--- src/rtl/lvds_frame_scheduler.sv ---
// lvds_frame_scheduler: raster read scheduler for the LVDS test frame buffer with latency-aligned syncs
module lvds_frame_scheduler #(
    parameter int XSIZE    = 1280,
    parameter int YSIZE    = 800,
    parameter int HBLANK   = 160,
    parameter int VBLANK   = 23,
    parameter int HS_START = 48,
    parameter int HS_WIDTH = 32,
    parameter int VS_START = 3,
    parameter int VS_WIDTH = 6,
    parameter int RD_LAT   = 1
) (
    input  logic        clkq,
    input  logic        rst_n,
    input  logic        en,
    output logic [10:0] addrX,
    output logic [31:0] addrY,
    output logic        rd,
    output logic        de,
    output logic        hsync,
    output logic        vsync,
    output logic        frame_start,
    output logic        busy,
    output logic [15:0] frame_cnt
);
    localparam logic [11:0] HMAX = 12'(XSIZE + HBLANK - 1);
    localparam logic [11:0] XS   = 12'(XSIZE);
    localparam logic [11:0] HS0  = 12'(XSIZE + HS_START);
    localparam logic [11:0] HS1  = 12'(XSIZE + HS_START + HS_WIDTH);
    localparam logic [10:0] VMAX = 11'(YSIZE + VBLANK - 1);
    localparam logic [10:0] YS   = 11'(YSIZE);
    localparam logic [10:0] VS0  = 11'(YSIZE + VS_START);
    localparam logic [10:0] VS1  = 11'(YSIZE + VS_START + VS_WIDTH);
    localparam logic [31:0] XINC = 32'(XSIZE);
    localparam bit LEGAL = XSIZE <= 2048 && HBLANK >= HS_START + HS_WIDTH &&
                           VBLANK >= VS_START + VS_WIDTH && RD_LAT >= 1 && RD_LAT <= 4;

    typedef enum logic {IDLE, RUN} state_t;
    state_t      state;
    logic [11:0] hcnt, nh;
    logic [10:0] vcnt, nv;
    logic [31:0] acc, nacc;
    logic        run, h_max, v_max, eof, nrun, nrd, hs_r, vs_r;
    logic [2:0]  pipe [RD_LAT];

    // Outputs are registered from next-state counters so they line up with hcnt/vcnt
    always_comb begin
        run   = state == RUN;
        h_max = hcnt == HMAX;
        v_max = vcnt == VMAX;
        eof   = run && h_max && v_max;
        nrun  = run ? !(eof && !en) : en;
        nh    = (run && !h_max) ? hcnt + 12'd1 : '0;
        nv    = !run ? '0 : !h_max ? vcnt : v_max ? '0 : vcnt + 11'd1;
        nacc  = !run ? '0 : !h_max ? acc : v_max ? '0 : acc + XINC;
        nrd   = nrun && nh < XS && nv < YS;
    end

    assign busy = state == RUN;
    assign {de, hsync, vsync} = pipe[RD_LAT-1];

    always_ff @(posedge clkq) begin
        assert (LEGAL);
        if (!rst_n) begin
            state       <= IDLE;
            hcnt        <= '0;
            vcnt        <= '0;
            acc         <= '0;
            rd          <= 1'b0;
            addrX       <= '0;
            addrY       <= '0;
            frame_start <= 1'b0;
            frame_cnt   <= '0;
            hs_r        <= 1'b0;
            vs_r        <= 1'b0;
            for (int i = 0; i < RD_LAT; i++) pipe[i] <= '0;
        end else begin
            state       <= nrun ? RUN : IDLE;
            hcnt        <= nh;
            vcnt        <= nv;
            acc         <= nacc;
            rd          <= nrd;
            addrX       <= nrd ? nh[10:0] : '0;
            addrY       <= nv < YS ? nacc : '0;
            frame_start <= nrd && nh == '0 && nv == '0;
            frame_cnt   <= frame_cnt + 16'(eof);
            hs_r        <= nrun && nh >= HS0 && nh < HS1;
            vs_r        <= nrun && nv >= VS0 && nv < VS1;
            pipe[0]     <= {rd, hs_r, vs_r};
            for (int i = 1; i < RD_LAT; i++) pipe[i] <= pipe[i-1];
        end
    end
endmodule
--- config.mk ---
export PLATFORM = ihp-sg13g2
export DESIGN_NAME = lvds_frame_scheduler
export DESIGN_NICKNAME = d
export VERILOG_FILES = /design/src/rtl/lvds_frame_scheduler.sv
export SDC_FILE = /design/constraint.sdc
export NUM_CORES = 1
export LEC_CHECK = 0
export ABC_AREA = 1
export BUFFER_PORTS_ARGS = -buffer_cell sg13g2_buf_2
export CAP_MARGIN = 20
export CORE_MARGIN = 18
export CORE_UTILIZATION = 52
export CTS_BUF_LIST = sg13g2_buf_2
export DETAILED_ROUTE_END_ITERATION = 6
export PLACE_DENSITY_LB_ADDON = 0.3
export SLEW_MARGIN = 20
export SYNTH_ARGS = -nofsm -noshare
export SYNTH_HDL_FRONTEND = slang
export SYNTH_SLANG_ARGS = --single-unit
--- constraint.sdc ---
create_clock -name clkq -period 2.3 [get_ports clkq]
set_clock_uncertainty 0.2 [all_clocks]
set_input_delay 0.69 -clock clkq [delete_from_list [all_inputs] [get_ports clkq]]
set_output_delay 0.69 -clock clkq [all_outputs]
set_load 0.02 [all_outputs]
==> results.yml, run 1 <==
sta:
  hold_viol_final: 0
  fanout_violations: 1
  slew_viol_final: 0
  slew_headroom_pct: 91.3
  worst_pin_slew_ns: 0.219
  finalSetupViolCount: 0
  finalWorstSetupSlack_ns: 0.0232
  period_share_pct: 99.0
  fmax_mhz: 439
  period_needed_ns: 2.28
  rsz0062_at_grt: "true"
clocking:
  postCtsHoldBufs: 0
  cts-root-buf: "buf_2"
  cts_buffers: 49
  clkSlewWorstSetupHoldPaths_ns: 0.06
  ctsLongestPathBuffers: 3
  clock_latency_ns: 0.43
  htree_levels: 5
  cts_tree: "built"
  cts.sinks: 122
route:
  wl_metal3_um: 6700
  drtIter0Drc: 217
  wl_metal4_um: 806
  drt-total-wl_um: 17100
  drtPass1Iterations: 6
  routedWlPerCell_um: 19.5
  drc: 0
  vias: 4433
  ant_nets: 0
  avgViaCountPerCell: 5.07
  drt-metal2-wl_um: 9560
synthesis:
  synth.area.top_cells: "dfrbpq_1 63%, nor2_1 10%, nor3_1 4.6%, inv_1 4.4%, nand2_1 3.6%"
  netlist_area_mm2: 0.00948
  yosysSeqAreaShare_pct: 63.1
  synthFlopType: "dfrbpq_1"
  synth_top_area_cell: "dfrbpq_1"
  yosysWarnings: 1
  syn-instance-count: 564
  ys_ff_latch: 122
  ys_types: 26
  synth_top_area_share_pct: 63.1
  avgSynthCellArea_um2: 16.8
place:
  pre_cts_ws_ns: -0.141
  portBuffers: 67
  gp_congestion: 0.497
  dp_hpwl_um: 12000
  postPlaceCellArea_mm2: 0.0112
power_and_ir_drop:
  power.total_mw: 3.95
  p_per_area_mw_per_mm2: 321
  peakVddDrop_mv: 4.12
  p_leak_nw: 396
global_routing:
  grt_overflow: 0
  grt_pass1_vias: 4391
  grt_antenna_before_repair: 0
  grt_max_degree: 17
  grt.total_usage_pct: 7.87
  grt_pass1_wl_um: 27100
worst_setup_path:
  arrival_ns: 2.33
  worst-path-max-fanout: 6
  critPathCaptureType: "flop"
  cp-start-kind: "flop"
  cp.required_ns: 2.35
  cpMaxStageDelayCell: "dfrbpq_1"
  worstSetupPathType: "flop to flop"
  cpPeakStageDelay_ns: 0.18
  cp_cell_sequence: "inv_1 -> nand2_1 -> nor2_2 -> nand2_2 -> nor2_2 -> buf_2 -> nand2_2 -> inv_2 -> nand4_1 -> nor2_2 -> nand2_2 -> nor2_2 -> and2_2 -> nand3_1 -> nand3_1 -> nand2_1 -> nor2_2 -> inv_4 -> buf_8 -> nor4_2"
  crit_top_cell: "nor2_2"
finish:
  area_growth_pct: 29.6
  nFillCells: 869
  layout-drive-gt1-share_pct: 22.1
  fin_area_mm2: 0.0123
  fin_nets: 873
  num_antenna_cells: 0
floorplan:
  dieArea_mm2: 0.0292
  io_pins: 68
  coreArea_mm2: 0.0178
  die_h_um: 171
  rows: 35
  die_w_um: 171
  nWellTaps: 0
  initial_core_util_pct: 53.3
status:
  outcome: "complete, but fails checks"
  violations: "max-fanout violations"
hold_path:
  hold_class: "flop to flop"
flow_run:
  drv_cap: 0
-- metrics by stage --
step | cells | hold WS (ns) | util [%] | setup TNS (ns)
floorplan | 685 | 0.0412 | - | 0
global placement | 779 | 0.0518 | 62.7 | -0.0478
detailed placement | 779 | 0.0531 | 62.7 | -1.23
CTS | 847 | 0.0702 | 66.2 | 0
global route | 874 | 0.0876 | 69.1 | -3.76
finish | 874 | 0.0711 | 69.1 | 0
-- routing by layer --
layer	GRT usage (%)	share of wire (%)
Metal2	20.6	56
Metal5	0	0
Metal3	11.6	39
Metal4	0.312	4.7
-- synthesized netlist by cell type, drive strengths merged (7+ instances only) --
| cell | count |
|---|---|
| and2 | 7 |
| nand2 | 50 |
| inv | 79 |
| nor3 | 54 |
| o21ai | 16 |
| a21oi | 16 |
| nand3 | 24 |
| nor4 | 7 |
| nor2 | 133 |
| nor2b | 9 |
| nand2b | 10 |
| dfrbpq | 122 |
| nand4 | 12 |
| buf | 18 |
-- layout by cell type, fill, tap and decap left out, types with 2 or more instances in the layout --
master | synthesis | routed
nor3_2 | 6 | 20
nand2_2 | 3 | 11
nor4_2 | 0 | 3
nor4_1 | 7 | 4
nor2b_2 | 2 | 3
inv_1 | 77 | 83
nor2_2 | 3 | 14
nor3_1 | 48 | 34
o21ai_1 | 16 | 16
a21oi_1 | 15 | 15
nor2_1 | 130 | 119
buf_2 | 4 | 125
nor2b_1 | 7 | 6
buf_4 | 1 | 2
a22oi_1 | 2 | 2
nand2_1 | 47 | 39
dfrbpq_1 | 122 | 117
buf_1 | 13 | 68
nand4_1 | 12 | 12
buf_8 | 0 | 5
tiehi | 1 | 122
nand3b_1 | 3 | 3
nand2b_1 | 10 | 10
and2_1 | 7 | 6
nand3_1 | 24 | 24
dfrbpq_2 | 0 | 5
-- sequential cells by signal (all words and copies together) (netlist names) --
| signal | flops |
|---|---|
| acc | 32 |
| addrY | 32 |
| frame_cnt | 16 |
| hcnt | 12 |
| addrX | 11 |
| vcnt | 11 |
| pipe | 3 |
| busy | 1 |
| frame_start | 1 |
| hs_r | 1 |
| rd | 1 |
| vs_r | 1 |
-- where the power goes --
| group | switching [mW] | internal [mW] | total, mW |
|---|---|---|---|
| registers | 0.00348 | 2.86 | 2.87 |
| clock network | 0.541 | 0.424 | 0.965 |
| logic | 0.0821 | 0.0318 | 0.114 |
| total | 0.626 | 3.32 | 3.95 |
-- cell families (layout without fill, tap and decap cells) --
| kind of cell | count (synthesis) | count (layout) | share of synthesized area, % |
|---|---|---|---|
| AO/OA/AOI/OAI | 34 | 34 | 3.35 |
| other | 1 | 122 | 0.0766 |
| flip-flops | 122 | 122 | 63.1 |
| buffers and inverters | 97 | 286 | 6.11 |
| AND/OR/NAND/NOR | 310 | 310 | 27.4 |
-- layout make-up --
| cell class | count | area (um2) | share of cell area, % |
|---|---|---|---|
| clock buffers | 49 | 445 | 3.62 |
| clock inverters | 6 | 32.7 | 0.266 |
| inverters | 79 | 437 | 3.56 |
| multi-input cells | 344 | 3120 | 25.4 |
| flip-flops and latches | 122 | 5990 | 48.7 |
| tie cells | 122 | 885 | 7.21 |
| repair buffers | 152 | 1380 | 11.2 |
-- critical path: cells and delay by family (launching register included) --
kind	cells	cell delay, ns
buffers and inverters	5	0.38
DFF	1	0.18
and+or+nand+nor	15	1.34
-- repair_timing --
item                                    CTS  global route
pin swaps                                 6            24
endpoints found under the setup margin   43            60
resized for setup                         7            55
cloned                                    0             0
setup buffers                            13            28
-- path summary, 6_finish.rpt --
check          endpoint     start  cells past startpoint  slack (ns)
max           addrY[27]  hcnt[11]                     20        0.02
min reg2reg  pipe[0][0]      vs_r                      2        0.07
max reg2reg   addrY[27]  hcnt[11]                     20        0.02
min          pipe[0][0]      vs_r                      2        0.07
(Power assumes the default switching activity.)
==> inputs of run 2 (changes only) <==
--- a/config.mk
+++ b/config.mk
@@ -13,6 +13,7 @@
 export CTS_BUF_LIST = sg13g2_buf_2
 export DETAILED_ROUTE_END_ITERATION = 6
 export PLACE_DENSITY_LB_ADDON = 0.3
+export REMOVE_ABC_BUFFERS = 1
 export SLEW_MARGIN = 20
 export SYNTH_ARGS = -nofsm -noshare
 export SYNTH_HDL_FRONTEND = slang
==> results.yml, run 2 (synthesis gave the netlist of run 1 again) <==
status:
  outcome: "complete, but fails checks"
  violations: "max-fanout violations, negative setup slack"
clocking:
  postCtsHoldBufs: 0
  cts_tree: "built"
  cts-root-buf: "buf_2"
  htree_levels: 5
  clkSlewWorstSetupHoldPaths_ns: 0.05
  cts.sinks: 122
  ctsLongestPathBuffers: 3
  cts_buffers: 49
  clock_latency_ns: 0.41
worst_setup_path:
  cpPeakStageDelay_ns: 0.19
  cp.required_ns: 2.37
  worstSetupPathType: "flop to flop"
  cpMaxStageDelayCell: "dfrbpq_1"
  arrival_ns: 2.37
  cp-start-kind: "flop"
  cp_cell_sequence: "inv_1 -> nand2_1 -> nor2_2 -> nand2_2 -> nor2_2 -> buf_2 -> nand2_2 -> inv_2 -> nand4_1 -> nor2_2 -> nand2_2 -> nor2_2 -> and2_2 -> nand3_1 -> nand3_1 -> nand2_1 -> nor2_2 -> nand2_2 -> buf_8 -> buf_16 -> nor2_1"
  crit_top_cell: "nor2_2"
  critPathCaptureType: "flop"
  worst-path-max-fanout: 4
sta:
  fmax_mhz: 435
  hold_viol_final: 0
  finalWorstSetupSlack_ns: -0.00130
  fanout_violations: 1
  tns_ns: -0.00130
  slew_viol_final: 0
  worst_pin_slew_ns: 0.213
  period_share_pct: 100
  fin_hold_ws_ns: 0.0609
  period_needed_ns: 2.30
  finalSetupViolCount: 1
  rsz0062_at_grt: "true"
  slew_headroom_pct: 91.5
hold_path:
  hold_class: "flop to flop"
global_routing:
  grt_pass1_vias: 4260
  grt.total_usage_pct: 7.58
  grt_overflow: 0
  grt_antenna_before_repair: 0
  grt_max_degree: 17
  grt_pass1_wl_um: 25800
place:
  gp_congestion: 0.526
  portBuffers: 67
  postPlaceCellArea_mm2: 0.0111
  dp_hpwl_um: 12000
  pre_cts_ws_ns: -0.0995
  dpl.cell_count: 775
finish:
  area_growth_pct: 30.9
  top_regs: "acc x32, addrY x32, frame_cnt x16"
  num_antenna_cells: 0
  nFillCells: 823
  final_cell_mix: "125 x buf_2, 122 x tiehi, 120 x dfrbpq_1, 106 x nor2_1, 79 x inv_1"
  final_common_cell: "buf_2"
  fin_nets: 871
  fin_area_mm2: 0.0124
  layout-drive-gt1-share_pct: 23.9
  final_cells: 872
power_and_ir_drop:
  peakVddDrop_mv: 4.67
  p_leak_nw: 400
  p_per_area_mw_per_mm2: 318
floorplan:
  nWellTaps: 0
  dieArea_mm2: 0.0292
  coreArea_mm2: 0.0178
  rows: 35
  initial_core_util_pct: 53.3
  die_w_um: 171
  io_pins: 68
  die_h_um: 171
flow_run:
  drv_cap: 0
route:
  vias: 4404
  avgViaCountPerCell: 5.05
  drc: 0
  drtIter0Drc: 193
  routedWlPerCell_um: 19.4
  ant_nets: 0
  drt-total-wl_um: 16900
  drtPass1Iterations: 4
-- run 2: worst paths after layout --
path         startpoint         end  slack [ns]  depth (start not counted)
max             hcnt[9]   addrX[10]      -0.001                         21
min                hs_r  pipe[0][1]        0.06                          2
max reg2reg     hcnt[9]   addrX[10]      -0.001                         21
min reg2reg        hs_r  pipe[0][1]        0.06                          2
-- run 2: area by class of cell --
| cell class | count | area, um2 | area share (%) |
|---|---|---|---|
| flip-flops and latches | 122 | 5980 | 48.2 |
| multi-input cells | 344 | 3170 | 25.5 |
| repair buffers | 150 | 1440 | 11.6 |
| tie cells | 122 | 885 | 7.14 |
| inverters | 79 | 448 | 3.61 |
| clock buffers | 49 | 445 | 3.58 |
| clock inverters | 6 | 32.7 | 0.263 |
-- run 2: where the power goes --
part	internal, mW	switching, mW	total [mW]
Combinational	0.0415	0.0850	0.127
Sequential	2.86	0.00181	2.87
Clock	0.424	0.524	0.948
-- run 2: stage by stage --
stage                     utilization, %  total power [mW]
after detailed placement            62.6              3.00
after floorplan                        -              2.96
after global routing                69.8              4.08
final                               69.8              3.94
after CTS                           65.7              3.92
after global placement              62.6              3.00
-- run 2: worst max-delay path: cells and delay by family, from the launching register on --
family        cells  cell delay [ns]
buf+inv           5             0.38
flops             1             0.19
simple gates     16             1.40
-- run 2: repair_timing --
action,4_1_cts,5_1_grt
setup endpoints to repair,27,60
gates resized for setup,4,80
pin swaps,3,21
setup buffers,7,35
-- run 2: layer usage --
metal / vias up / wire [um] / GRT usage [%]
Metal1: 2380 / - / -
Metal2: 1903 / 9150 / 19.8
Metal3: 118 / 6880 / 11.4
Metal4: 3 / 820 / 0.0156
Metal5: - / 32 / 0
